--- config.mk ---
export PLATFORM = asap7
export DESIGN_NAME = cpu_control_unit
export DESIGN_NICKNAME = d
export VERILOG_FILES = /design/src/rtl/cpu_pkg.sv /design/src/rtl/cpu_alu.sv /design/src/rtl/cpu_control_unit.sv
export SDC_FILE = /design/constraint.sdc
export NUM_CORES = 1
export LEC_CHECK = 0
export BUFFER_PORTS_ARGS = -buffer_cell BUFx2_ASAP7_75t_R
export CORE_AREA = 1 1 10.4 10.6
export CORNER = BC
export CTS_CLUSTER_DIAMETER = 5
export DETAILED_ROUTE_END_ITERATION = 10
export DIE_AREA = 0 0 11.4 11.6
export GPL_ROUTABILITY_DRIVEN = 0
export GPL_TIMING_DRIVEN = 0
export HOLD_SLACK_MARGIN = 6.0
export SYNTH_ARGS = -nofsm -noshare
export SYNTH_HDL_FRONTEND = slang
export SYNTH_HIERARCHICAL = 1
export SYNTH_MINIMUM_KEEP_SIZE = 0
export SYNTH_SLANG_ARGS = --single-unit
export TNS_END_PERCENT = 100
--- constraint.sdc ---
# times in ps, capacitances in fF
create_clock -name clk -period 310 [get_ports clk]
set_input_delay 31 -clock clk [delete_from_list [all_inputs] [get_ports clk]]
set_output_delay 31 -clock clk [all_outputs]
set_load 1 [all_outputs]
--- src/rtl/cpu_pkg.sv ---
// Shared definitions for the 4-bit CPU control unit:
// opcodes, FSM state encoding, instruction field positions.
package cpu_pkg;

   localparam int DATA_W = 4;

   localparam logic [2:0] OP_NOP  = 3'd0;
   localparam logic [2:0] OP_LDI  = 3'd1;
   localparam logic [2:0] OP_MOV  = 3'd2;
   localparam logic [2:0] OP_ADD  = 3'd3;
   localparam logic [2:0] OP_SUB  = 3'd4;
   localparam logic [2:0] OP_AND  = 3'd5;
   localparam logic [2:0] OP_OUT  = 3'd6;
   localparam logic [2:0] OP_HALT = 3'd7;

   localparam int OPC_HI = 7;
   localparam int OPC_LO = 5;
   localparam int RD_BIT = 4;
   localparam int ARG_HI = 3;
   localparam int ARG_LO = 0;
   localparam int RS_BIT = 0;

   typedef enum logic [2:0] {
      S_IDLE,
      S_FETCH,
      S_EXEC,
      S_OUTW,
      S_HALT
   } state_t;

   function automatic logic writes_rf(input logic [2:0] op);
      return op inside {OP_LDI, OP_MOV, OP_ADD, OP_SUB, OP_AND};
   endfunction

   function automatic logic sets_flags(input logic [2:0] op);
      return op inside {OP_ADD, OP_SUB, OP_AND};
   endfunction

endpackage

--- src/rtl/cpu_alu.sv ---
// Combinational 4-bit ALU.
// Ports: a, b operands; op opcode; result, carry, zero.
module cpu_alu
   import cpu_pkg::*;
(
   input  logic [DATA_W-1:0] a,
   input  logic [DATA_W-1:0] b,
   input  logic [2:0]        op,
   output logic [DATA_W-1:0] result,
   output logic              carry,
   output logic              zero
);

   logic [DATA_W:0] w_sum;

   assign w_sum = {1'b0, a} + {1'b0, b};

   // LDI and MOV pass b through; the top selects b accordingly.
   always_comb begin
      result = b;
      carry  = 1'b0;
      case (op)
         OP_ADD: begin
            result = w_sum[DATA_W-1:0];
            carry  = w_sum[DATA_W];
         end
         OP_SUB: begin
            result = a - b;
            carry  = (a < b);
         end
         OP_AND: begin
            result = a & b;
         end
         default: begin
            result = b;
         end
      endcase
   end

   assign zero = (result == '0);

endmodule

--- src/rtl/cpu_control_unit.sv ---
// Fetch/execute sequencer of the 4-bit CPU.
// Ports: clk, reset (async, low); run; instruction fetch
// req/ack; register file write/read controls; out valid/ready
// port; flag_c, flag_z, halted status.
module cpu_control_unit #(
   parameter int                DATA_W   = 4,
   parameter int                ADDR_W   = 4,
   parameter logic [ADDR_W-1:0] RESET_PC = '0
) (
   input  logic              clk,
   input  logic              reset,
   input  logic              run,
   output logic [ADDR_W-1:0] instr_addr,
   output logic              instr_req,
   input  logic              instr_ack,
   input  logic [7:0]        instr_data,
   output logic              rf_we,
   output logic              rf_write_sel,
   output logic [DATA_W-1:0] rf_write_data,
   output logic              rf_read_sel,
   input  logic [DATA_W-1:0] rf_read_data,
   input  logic [DATA_W-1:0] rf_R0,
   input  logic [DATA_W-1:0] rf_R1,
   output logic [DATA_W-1:0] out_data,
   output logic              out_valid,
   input  logic              out_ready,
   output logic              flag_c,
   output logic              flag_z,
   output logic              halted
);

   import cpu_pkg::*;

   state_t            r_state;
   state_t            w_next;
   logic [ADDR_W-1:0] r_pc;
   logic [7:0]        r_ir;
   logic [DATA_W-1:0] r_out_data;
   logic              r_out_valid;
   logic              r_c;
   logic              r_z;
   logic              r_halt;

   logic [2:0]        w_op;
   logic              w_rd;
   logic [DATA_W-1:0] w_arg;
   logic [DATA_W-1:0] w_rd_val;
   logic [DATA_W-1:0] w_b;
   logic [DATA_W-1:0] w_res;
   logic              w_c;
   logic              w_z;

   assign w_op  = r_ir[OPC_HI:OPC_LO];
   assign w_rd  = r_ir[RD_BIT];
   assign w_arg = r_ir[ARG_HI:ARG_LO];

   // R[rd] comes from the direct taps; R[rs] through the
   // read port, whose select is the registered IR bit.
   assign w_rd_val = w_rd ? rf_R1 : rf_R0;
   assign w_b      = (w_op == OP_LDI) ? w_arg : rf_read_data;

   cpu_alu u_alu (
      .a      (w_rd_val),
      .b      (w_b),
      .op     (w_op),
      .result (w_res),
      .carry  (w_c),
      .zero   (w_z)
   );

   always_ff @(posedge clk or negedge reset) begin
      if (!reset) r_state <= S_IDLE;
      else        r_state <= w_next;
   end

   always_comb begin
      w_next = r_state;
      unique case (r_state)
         S_IDLE:  if (run) w_next = S_FETCH;
         S_FETCH: if (instr_ack) w_next = S_EXEC;
         S_EXEC: begin
            if (w_op == OP_OUT)       w_next = S_OUTW;
            else if (w_op == OP_HALT) w_next = S_HALT;
            else                      w_next = S_FETCH;
         end
         S_OUTW:  if (out_ready) w_next = S_FETCH;
         S_HALT:  w_next = S_HALT;
         default: w_next = S_IDLE;
      endcase
   end

   always_comb begin
      instr_req     = (r_state == S_FETCH);
      rf_we         = 1'b0;
      rf_write_sel  = 1'b0;
      rf_write_data = '0;
      if (r_state == S_EXEC && writes_rf(w_op)) begin
         rf_we         = 1'b1;
         rf_write_sel  = w_rd;
         rf_write_data = w_res;
      end
   end

   always_ff @(posedge clk or negedge reset) begin
      if (!reset) begin
         r_pc        <= RESET_PC;
         r_ir        <= '0;
         r_out_data  <= '0;
         r_out_valid <= 1'b0;
         r_c         <= 1'b0;
         r_z         <= 1'b0;
         r_halt      <= 1'b0;
      end else begin
         unique case (r_state)
            S_FETCH: begin
               if (instr_ack) r_ir <= instr_data;
            end
            S_EXEC: begin
               if (w_op == OP_OUT) begin
                  r_out_data  <= w_rd_val;
                  r_out_valid <= 1'b1;
               end else if (w_op == OP_HALT) begin
                  r_halt <= 1'b1;
               end else begin
                  r_pc <= r_pc + ADDR_W'(1);
               end
               if (sets_flags(w_op)) begin
                  r_c <= w_c;
                  r_z <= w_z;
               end
            end
            S_OUTW: begin
               if (out_ready) begin
                  r_out_valid <= 1'b0;
                  r_pc        <= r_pc + ADDR_W'(1);
               end
            end
            default: begin
            end
         endcase
      end
   end

   assign instr_addr  = r_pc;
   assign rf_read_sel = r_ir[RS_BIT];
   assign out_data    = r_out_data;
   assign out_valid   = r_out_valid;
   assign flag_c      = r_c;
   assign flag_z      = r_z;
   assign halted      = r_halt;

endmodule
==> metrics.md, run 1 <==
| Metric | Value |
|---|---|
| Starting DRT DRC Count | `38` |
| DIE WIDTH | `roughly 11 um` |
| Count leader, synth | `INVx1` |
| Status | `finished with violations` |
| Final period utilization | `121%` |
| P_leak | `0.0213 uW` |
| DR pass1 iterations | `3` |
| Min Tclk post-route | `375 ps` |
| Total global-route track usage | `4.87%` |
| Routed Antenna Nets | `0` |
| Ys flop type | `DFFASRHQNx1` |
| DR WL/cell | `approximately 1.4 um` |
| CP max FO | `6` |
| Worst setup SP type | `flop` |
| Syn Inst Count | `between 200 and 250` |
| Clk slew on worst S/H paths | `around 32 ps` |
| Sequential area share after synthesis | `34.0%` |
| Failing checks | `setup timing` |
| Die Ht | `11.6 um` |
| Fin. Hold Viols | `0` |
| # IOs | `45` |
| Worst setup margin | `-64.7 ps` |
| Overflow after GRT | `0` |
| CP Buf/Inv Count | `7` |
| Crit path kind | `reg -> out` |
| Post-layout net count | `325` |
| Vias after detailed routing | `about 2,000` |
| M2 wire length | `210 um` |
| Share of cells above drive strength 1 | `approximately 43%` |
| Critical Path Stages | `17` |
| WP data required | `279 ps` |
| Crit end category | `primary output` |
| CTS tree | `built` |
| PortBufs | `44` |
| Final setup viols | `5` |
| DRT Wirelength | `516 um` |
| Initial Utilization | `29.1%` |
| Clock Latency Late Sink | `37 ps` |
| Critical path's largest stage delay | `about 47 ps` |
| DP HPWL | `400 um` |
| First-pass GRT wire length | `861 um` |
| Dominant cell type by area after synthesis | `DFFASRHQNx1` |
| FF-to-FF path depth | `17` |
| CP dominant cell by count | `FAx1` |
| Num CTS Buffers | `3` |
| Setup repair after global routing missed its margin | `yes` |
| Worst slew pin tran | `76.3 ps` |
| Post-route insts no fill | `approximately 370` |
| Clock Skew | `between 2 and 3 ps` |
| Clock Path Buffers | `2` |
| Flops & latches, synth | `23` |
| Crit-path leading delay family | `buffers and inverters` |
| CP max-delay cell | `DFFASRHQNx1` |
| M3 wire len | `roughly 250 um` |
| Syn Std Cell Area | `~26 um^2` |
| Async S/R FF share, synth | `between 90% and 100%` |
| Unique masters post-synth | `36` |
| Ant. Diodes | `0` |
| Syn Area/Cell | `0.128 um^2` |
| Total power | `roughly 180 uW` |
| Maximum capacitance violations | `0` |
| Area growth from synthesis to layout | `35.0%` |
| FP Rows | `35` |
| Yosys warns | `33` |
| M4 Wirelength | `28 um` |
| Yosys top cell area share | `34.0%` |
| Die ar. | `roughly 130 um^2` |
| Fmax | `2670 MHz` |
| CP Cell Sequence | `BUFx6f, INVx6, OR3x1, BUFx6f, AO21x2, NAND2x2, INVx4, FAx1, INVx1, FAx1, INVx1, FAx1, NOR2x1, AOI211x1, NAND2x1, AND2x2, BUFx3` |
| Power per cell area | `5330 nW/um^2` |
| Critical path arrival | `344 ps` |
| H-Tree Depth | `1` |
| Worst slew margin | `about three quarters` |
| Vias per inst | `around 5.6` |
| Root buf cell | `BUFx2` |
| Slew Limit Fails | `0` |
| Placed insts | `337` |
| Clock sinks | `23` |
| Vias in the first global route | `1,882` |
| Top post-synthesis cells by area | `DFFASRHQNx1 (34%), AO21x1 (9.2%), NOR2x1 (5.8%)` |
| Most frequent cells after synthesis | `INVx1 (29), AO21x1 (27), DFFASRHQNx1 (23)` |
| Largest net degree at the start of global routing | `24` |
| Core area | `88.3 um^2` |
| Max rail drop VDD | `1.59 mV` |
| Worst hold path type | `in -> async` |
| Post-route DRC | `0` |
cell families after synthesis:
| group | count (synthesis) | share of synthesized area (%) |
|---|---|---|
| AND/OR/NAND/NOR | 75 | 27.6 |
| AO/OA/AOI/OAI | 49 | 20.4 |
| buffers and inverters | 42 | 10.3 |
| flip-flops | 23 | 34.0 |
| XOR/XNOR | 6 | 3.87 |
| adder cells (fa/ha/maj) | 5 | 3.70 |
| other | 1 | 0.171 |
through the flow:
step	TNS (ps)	instance area [um^2]	hold slack, ps	utilization (%)	setup slack, ps
2_1_floorplan	-41.7	26.7	14.1	-	-25.5
3_3_place_gp	-107	31.9	38.3	36.2	-44.9
3_5_place_dp	-109	31.9	38.7	36.2	-45.7
4_1_cts	-138	34.1	8.65	38.6	-64.1
5_1_grt	-199	34.6	8.41	39.2	-73.1
6_report	-159	34.6	9.34	39.2	-64.7
final cells by class:
class	instances	area, um^2
buffer	9	1.15
timing repair buffer	68	5.35
tap	70	2.04
fill	509	53.7
sequential	23	8.72
multi-input combinational	135	14.4
clock inverter	1	0.0875
tie	23	1.01
inverter	33	1.66
clock buffer	3	0.219
worst register-to-register path: stages (launching register included):
cell	delay (ps)
DFFASRHQNx1	47
BUFx6f	16
INVx6	5
OR3x1	22
BUFx6f	16
AO21x2	22
NAND2x2	12
INVx4	7
FAx1	16
INVx1	14
FAx1	18
INVx1	14
FAx1	35
NOR2x1	12
AOI211x1	16
AND4x2	29
AOI211x1	10
AOI21x1	12
power breakdown:
part / leakage [uW] / switching [uW] / internal [uW]
sequential: 0.00274 / 0.886 / 83.8
combinational: 0.0184 / 22.8 / 22.7
clock: 0.000196 / 38.8 / 15.6
total: 0.0213 / 62.5 / 122
layout by cell type, fill, tap and decap left out, types with 2 or more instances in the layout:
cell / instances
INVx2: 4
INVx4: 3
BUFx3: 18
TIEHIx1: 23
OR5x1: 2
AOI21x1: 4
AND4x1: 7
BUFx2: 53
AO21x2: 2
XNOR2x1: 2
AO22x1: 2
AOI211x1: 3
AND2x2: 15
OAI22x1: 2
BUFx6f: 8
OR2x2: 2
DFFASRHQNx1: 23
OA211x2: 2
OR4x1: 3
NAND2x1: 11
INVx1: 26
FAx1: 4
OA21x2: 5
NAND2x2: 2
AND3x1: 5
AO21x1: 25
OR3x1: 8
XNOR2x2: 4
NOR2x1: 16
OAI21x1: 2
sequential cells by signal, summed over array words and instances, names as in the netlist:
name and count:
out_valid 1, flag_z 1, out_data 4, instr_addr 4
r_state 3, r_ir 8, flag_c 1, halted 1
repair_timing:
item | in CTS | in global routing
setup buffers | 11 | 4
pin swaps | 11 | 10
hold buffers | 9 | 0
gates resized for setup | 9 | 7
setup endpoints to repair | 5 | 5
hold endpoints to repair | 31 | 0
routing by layer:
layer  part of all wire, %  up-vias  global-route usage (%)
M7                       0        -                       0
M2                      41     1112                    10.9
M3                      48       83                    9.61
M1                       -      817                       -
M6                       0        0                       0
M4                     5.4       31                    1.15
M5                     5.4        0                    2.09
final timing paths:
check | endpoint | slack, ps | startpoint
setup / recovery | rf_write_data[3] | -65 | r_ir[6]
hold / removal | out_data[1] | 9 | reset
setup reg to reg | flag_z | -24 | r_ir[6]
hold reg to reg | out_valid | 39 | out_valid
max in group asynchronous | instr_addr[2] | 281 | reset
min in group clk | r_state[0] | 11 | instr_ack
No activity file was read; power rests on OpenSTA's default activity.
==> run 2, diff against run 1 <==
--- a/config.mk
+++ b/config.mk
@@ -14,6 +14,7 @@
 export GPL_ROUTABILITY_DRIVEN = 0
 export GPL_TIMING_DRIVEN = 0
 export HOLD_SLACK_MARGIN = 6.0
+export PLACE_DENSITY_LB_ADDON = 0.08
 export SYNTH_ARGS = -nofsm -noshare
 export SYNTH_HDL_FRONTEND = slang
 export SYNTH_HIERARCHICAL = 1
==> run 2 against run 1 <==
  * The run still ends with setup timing unresolved
  * Final area down 0.25%
  * Power rose by 0.27%
  * Hold slack got worse by 0.15 ps
  * Wire length increased by 1.6%
  * Sequential share of layout area rose by 0.064 points
  * Utilization down 0.099 points
  * Sequential cell count is the same
  * Combinational power down 0.9%
  * First-iteration DRC count decreased by 50%
  * Largest cell class unchanged
==> metrics.md, run 2 (same netlist as run 1, synthesis figures left out) <==
| Metric | Value |
|---|---|
| Status | `finished with violations` |
| Failing checks | `setup timing` |
| Most common cell after layout, fill and taps aside | `BUFx2` |
| Clock Skew | `3.63 ps (+0.698 ps)` |
| Largest register by flop count | `r_ir` |
| DP HPWL | `404 um (+0.98%)` |
| P_leak | `0.0213 uW (-0.20%)` |
| Worst slew margin | `75.6% (-0.59 points)` |
| WP data required | `279 ps (about the same)` |
| Worst hold path type | `in -> async` |
| Vias per inst | `5.55 (-0.90%)` |
| Total global-route track usage | `4.89% (+0.020 points)` |
| Post-route DRC | `0 (unchanged)` |
| Worst slew pin tran | `78.2 ps (+1.88 ps)` |
| Core area | `88.3 um^2 (unchanged)` |
| Die Ht | `11.6 um (unchanged)` |
| DRT Wirelength | `524 um (+1.6%)` |
| First-pass GRT wire length | `854 um (-0.81%)` |
| DR WL/cell | `1.44 um (+1.8%)` |
| Min Tclk post-route | `374 ps (-0.315 ps)` |
| PortBufs | `44 (unchanged)` |
| Post-route insts no fill | `364 (-0.27%)` |
| Initial Utilization | `29.1% (unchanged)` |
| Placed insts | `337 (unchanged)` |
| Num CTS Buffers | `3 (unchanged)` |
| Critical path arrival | `343 ps (about the same)` |
| Post-route cell area | `34.5 um^2 (-0.25%)` |
| Vias after detailed routing | `2,019 (-1.2%)` |
| Die ar. | `132 um^2 (unchanged)` |
| Starting DRT DRC Count | `19 (-50%)` |
| Setup repair after global routing missed its margin | `yes` |
| Commonest non-fill, non-tap cells in the layout | `BUFx2 (53), INVx1 (26), AO21x1 (25)` |
| Power per cell area | `5360 nW/um^2 (+0.53%)` |
| Area growth from synthesis to layout | `34.7%` |
| M4 Wirelength | `39 um (+39%)` |
| CTS tree | `built` |
| Worst setup SP type | `flop` |
| Cell Area, Placed | `31.9 um^2 (unchanged)` |
| Share of cells above drive strength 1 | `42.5% (-0.19 points)` |
| FP Rows | `35 (unchanged)` |
| Number of flip-flops in the largest register | `8 (unchanged)` |
| Worst setup margin | `-64.4 ps (+0.315 ps)` |
| Final period utilization | `121% (about the same)` |
| M2 wire length | `226 um (+7.6%)` |
| Crit end category | `primary output` |
| Max rail drop VDD | `1.51 mV (-4.9%)` |
| Crit path kind | `reg -> out` |
| Clock Latency Late Sink | `38 ps (about the same)` |
| Overflow after GRT | `0 (unchanged)` |
| Clk slew on worst S/H paths | `33 ps (about the same)` |
| H-Tree Depth | `1 (unchanged)` |
| Largest net degree at the start of global routing | `24 (unchanged)` |
| M3 wire len | `230 um (-7.3%)` |
| Vias in the first global route | `1,893 (+0.58%)` |
| Clock sinks | `23 (unchanged)` |
| Post-layout net count | `324 (-0.31%)` |
| DIE WIDTH | `11.4 um (unchanged)` |
| DR pass1 iterations | `2 (-1)` |
| Ant. Diodes | `0 (unchanged)` |
| CP max FO | `7 (+1)` |
| Root buf cell | `BUFx2` |
| Place WS | `-47.2 ps (-1.53 ps)` |
| Maximum capacitance violations | `0 (unchanged)` |
| Slew Limit Fails | `0 (unchanged)` |
| Routed Antenna Nets | `0 (unchanged)` |
| Fmax | `2670 MHz (about the same)` |
| Hold_ws | `9.19 ps (-0.146 ps)` |
| Fin. Hold Viols | `0 (unchanged)` |
| Clock Path Buffers | `2 (unchanged)` |
| # IOs | `45 (unchanged)` |
| Final setup viols | `5 (unchanged)` |
==> run 2: cell types whose count changed in the layout (fill, tap and decap cells not counted), sizes merged <==
cell,before,now
BUF,80,79
==> run 2: per-layer routing <==
metal	up-vias	global-route usage, %	share of wire [%]
M1	814	-	-
M2	1085	11.5	43
M3	93	8.98	44
M4	27	1.42	7.4
M5	0	2.15	5.2
M6	0	0	0
M7	-	0	0
==> run 2: per-stage QoR <==
step                setup TNS, ps  power, uW  utilization (%)
finish                       -158        185             39.1
global route                 -213        193             39.1
CTS                          -147        186             38.5
detailed placement           -114        127             36.2
global placement             -115        127             36.2
floorplan                   -41.7        114                -
==> run 2: path summary, 6_finish.rpt <==
check / from / end / slack [ps] / depth (start not counted)
worst max-delay path: r_ir[6] / rf_write_data[3] / -64 / 17
worst min-delay path: reset / out_data[2] / 9 / 2
worst max register to register: r_ir[6] / flag_z / -24 / 17
worst min register to register: out_valid / out_valid / 39 / 1
max in group asynchronous: reset / r_ir[6] / 280 / 2
min in group clk: instr_ack / r_state[0] / 10 / 3
==> run 2: cell type report <==
cell class              instances  area [um^2]
tie cells                      23         1.01
clock inverters                 1       0.0875
multi-input cells             135         14.4
plain buffers                   9         1.15
repair buffers                 67         5.26
fillers                       496         53.7
flip-flops and latches         23         8.72
well taps                      70         2.04
clock buffers                   3        0.219
inverters                      33         1.66
==> run 2: critical path, stage by stage (launching register included) <==
cell and delay [ps]:
DFFASRHQNx1 47, BUFx6f 16, INVx6 4, OR3x1 22
BUFx6f 16, AO21x2 21, NAND2x2 11, INVx4 7
FAx1 14, INVx1 14, FAx1 18, INVx1 14
FAx1 34, NOR2x1 14, AOI211x1 16, NAND2x1 7
AND2x2 15, BUFx3 12
==> run 2: timing repair <==
action / in CTS / in global routing
endpoints found under the setup margin: 5 / 5
hold endpoints to repair: 31 / 0
setup buffers: 10 / 4
pin swaps: 10 / 8
hold buffers: 9 / 0
gates resized for setup: 9 / 8
==> run 2: where the power goes <==
| part | total (uW) | internal (uW) | switching (uW) | leakage [uW] |
|---|---|---|---|---|
| logic | 45.1 | 22.4 | 22.6 | 0.0184 |
| registers | 84.7 | 83.9 | 0.811 | 0.00274 |
| clock network | 55.5 | 15.6 | 39.8 | 0.000196 |
==> run 3, diff against run 2 <==
--- a/config.mk
+++ b/config.mk
@@ -6,6 +6,8 @@
 export NUM_CORES = 1
 export LEC_CHECK = 0
 export BUFFER_PORTS_ARGS = -buffer_cell BUFx2_ASAP7_75t_R
+export CELL_PAD_IN_SITES_DETAIL_PLACEMENT = 0
+export CELL_PAD_IN_SITES_GLOBAL_PLACEMENT = 1
 export CORE_AREA = 1 1 10.4 10.6
 export CORNER = BC
 export CTS_CLUSTER_DIAMETER = 5
==> run 3 against run 2 <==
  * The run still ends with setup timing unresolved
  * Fmax increased by 0.85%
  * Hold slack got worse by 1.8 ps
  * First-iteration DRC count grew 32%
  * Utilization is 0.13 points lower
  * Global-route usage is 0.21 points higher
  * Count of clock-buffer cells in the layout stayed put
  * Combinational power down 1%
  * Die area did not move
  * Clock skew is 0.60 ps lower
  * Register-to-register slack gained 6 ps
  * Via count fell by 3.1%
  * Critical endpoint unchanged
==> metrics.md, run 3 (same netlist as run 1, synthesis figures left out) <==
| Metric | Value |
|---|---|
| Status | `finished with violations` |
| Commonest non-fill, non-tap cells in the layout | `BUFx2 (53), INVx1 (26), AO21x1 (25)` |
| Worst slew pin tran | `78.5 ps (+0.341 ps)` |
| DR WL/cell | `1.44 um (unchanged)` |
| DIE WIDTH | `11.4 um (unchanged)` |
| # IOs | `45 (unchanged)` |
| Most common cell after layout, fill and taps aside | `BUFx2` |
| Core Util, Final | `39.0% (-0.13 points)` |
| H-Tree Depth | `1 (unchanged)` |
| Initial Utilization | `29.1% (unchanged)` |
| CP max FO | `6 (-1)` |
| First-pass GRT wire length | `897 um (+5.0%)` |
| Post-layout net count | `324 (unchanged)` |
| Share of cells above drive strength 1 | `42.2% (-0.34 points)` |
| Vias after detailed routing | `1,957 (-3.1%)` |
| Vias per inst | `5.38 (-3.1%)` |
| Logic gate share of total power | `24.2% (about the same)` |
| DP HPWL | `414 um (+2.6%)` |
| Overflow after GRT | `0 (unchanged)` |
| Crit end category | `primary output` |
| Largest net degree at the start of global routing | `24 (unchanged)` |
| Largest register by flop count | `r_ir` |
| Vias in the first global route | `1,965 (+3.8%)` |
| Final setup viols | `5 (unchanged)` |
| DR pass1 iterations | `4 (+2)` |
| Worst setup SP type | `flop` |
| Starting DRT DRC Count | `25 (+6)` |
| Worst r2r src | `r_ir[6]` |
| PortBufs | `44 (unchanged)` |
| Clock Path Buffers | `2 (unchanged)` |
| Reg2reg setup slack | `-18 ps (+6 ps)` |
| Min Tclk post-route | `371 ps (-3.17 ps)` |
| Placed insts | `337 (unchanged)` |
| DRT Wirelength | `524 um (unchanged)` |
| FP Rows | `35 (unchanged)` |
| Die Ht | `11.6 um (unchanged)` |
| P_leak | `0.0212 uW (-0.35%)` |
| Total global-route track usage | `5.10% (+0.21 points)` |
| Clk slew on worst S/H paths | `32 ps (about the same)` |
| Worst setup startpoint | `r_ir[6]` |
| Core area | `88.3 um^2 (unchanged)` |
| WP data required | `279 ps (about the same)` |
| Worst hold path type | `in -> async` |
| Root buf cell | `BUFx2` |
| Clock sinks | `23 (unchanged)` |
| Critical path arrival | `340 ps (-3 ps)` |
| Clock Skew | `3.03 ps (-0.599 ps)` |
| FF-to-FF path depth | `18 (+1)` |
| Total power | `184 uW (-0.73%)` |
| Routed Antenna Nets | `0 (unchanged)` |
| Worst setup margin | `-61.3 ps (+3.17 ps)` |
| Crit path kind | `reg -> out` |
| Post-route insts no fill | `364 (unchanged)` |
| Die ar. | `132 um^2 (unchanged)` |
| Setup repair after global routing missed its margin | `yes` |
| Worst slew margin | `75.5% (-0.11 points)` |
| Crit path to | `rf_write_data[3]` |
| Fmax | `2690 MHz (+0.85%)` |
| Area growth from synthesis to layout | `34.2%` |
| M4 Wirelength | `32 um (-18%)` |
| Psw | `62.2 uW (-1.7%)` |
| Register share of total power | `46.1% (+0.4 points)` |
| Reg-to-reg critical path endpoint | `flag_z` |
| Clock power share | `29.7% (-0.2 points)` |
| Max rail drop VDD | `1.45 mV (-3.9%)` |
| Int Power | `122 uW (-0.23%)` |
| Final period utilization | `120% (-1.0 points)` |
| Net Sw Frac | `33.8% (-0.33 points)` |
| Clock Latency Late Sink | `38 ps (about the same)` |
| Maximum capacitance violations | `0 (unchanged)` |
| Post-route DRC | `0 (unchanged)` |
| Slew Limit Fails | `0 (unchanged)` |
| Num CTS Buffers | `3 (unchanged)` |
| Power per cell area | `5340 nW/um^2 (-0.39%)` |
| CTS tree | `built` |
| M3 wire len | `226 um (-1.7%)` |
| Failing checks | `setup timing` |
| M2 wire length | `241 um (+6.6%)` |
| Number of flip-flops in the largest register | `8 (unchanged)` |
| Ant. Diodes | `0 (unchanged)` |
| Fin. Hold Viols | `0 (unchanged)` |
-- run 3: power by group through the flow --
| stage | clock network, uW | logic [uW] | registers, uW |
|---|---|---|---|
| 6_report | 54.6 | 44.5 | 84.7 |
| 3_3_place_gp | 0 | 39.1 | 87.4 |
| 2_1_floorplan | 0 | 26.7 | 87.3 |
| 4_1_cts | 57.0 | 43.4 | 84.7 |
| 3_5_place_dp | 0 | 39.2 | 87.4 |
| 5_1_grt | 59.2 | 47.1 | 84.8 |
-- run 3: area by class of cell --
class / instances / area [um^2]
clock inverters: 1 / 0.0875
clock buffers: 3 / 0.219
well taps: 70 / 2.04
repair buffers: 67 / 5.21
tie cells: 23 / 1.01
flip-flops and latches: 23 / 8.72
multi-input cells: 135 / 14.3
inverters: 33 / 1.66
fillers: 501 / 53.9
plain buffers: 9 / 1.15
-- run 3: critical path, cell delays in order (launching register included) --
cell and delay, ps:
DFFASRHQNx1 47, BUFx6f 17, INVx6 5, OR3x1 12
BUFx6f 14, NOR2x1 7, AO21x2 23, NAND2x2 12
INVx4 7, FAx1 14, INVx1 14, FAx1 18
INVx1 14, FAx1 35, NOR2x1 12, AOI211x1 12
NAND2x1 11, AND2x2 15, BUFx3 12
-- run 3: timing repair --
action                                  4_1_cts  5_1_grt
setup buffers                                11        4
endpoints found under the setup margin        5        5
hold buffers                                  9        0
endpoints found under the hold margin        31        0
gates resized for setup                       9        4
gates cloned                                  0        0
pin swaps                                    11       13
-- run 3: worst min path at each step --
stage	startpoint	end	slack [ps]	depth (start not counted)
final	reset	instr_addr[2]	7	2
after global routing	reset	instr_addr[2]	7	2
after CTS	reset	instr_addr[2]	9	2
after detailed placement	out_valid	out_valid	38	1
after global placement	out_valid	out_valid	38	1
after floorplan	reset	flag_c	14	0
-- run 3: per-stage QoR --
stage	setup WS [ps]	setup TNS (ps)	instance area, um^2	hold WS [ps]
2_1_floorplan	-25.5	-41.7	26.7	14.1
3_3_place_gp	-48.4	-116	31.9	38.1
3_5_place_dp	-48.3	-116	31.9	38.4
4_1_cts	-67.1	-146	34.1	9.10
5_1_grt	-80.7	-209	34.4	6.76
6_report	-61.3	-141	34.4	7.42
-- run 3: layer usage --
metal	part of all wire, %	vias to the layer above	GRT usage (%)
M7	0	-	0
M5	4.6	0	1.74
M1	-	817	-
M3	43	86	9.44
M2	46	1025	12.4
M6	0	0	0
M4	6.1	29	1.42
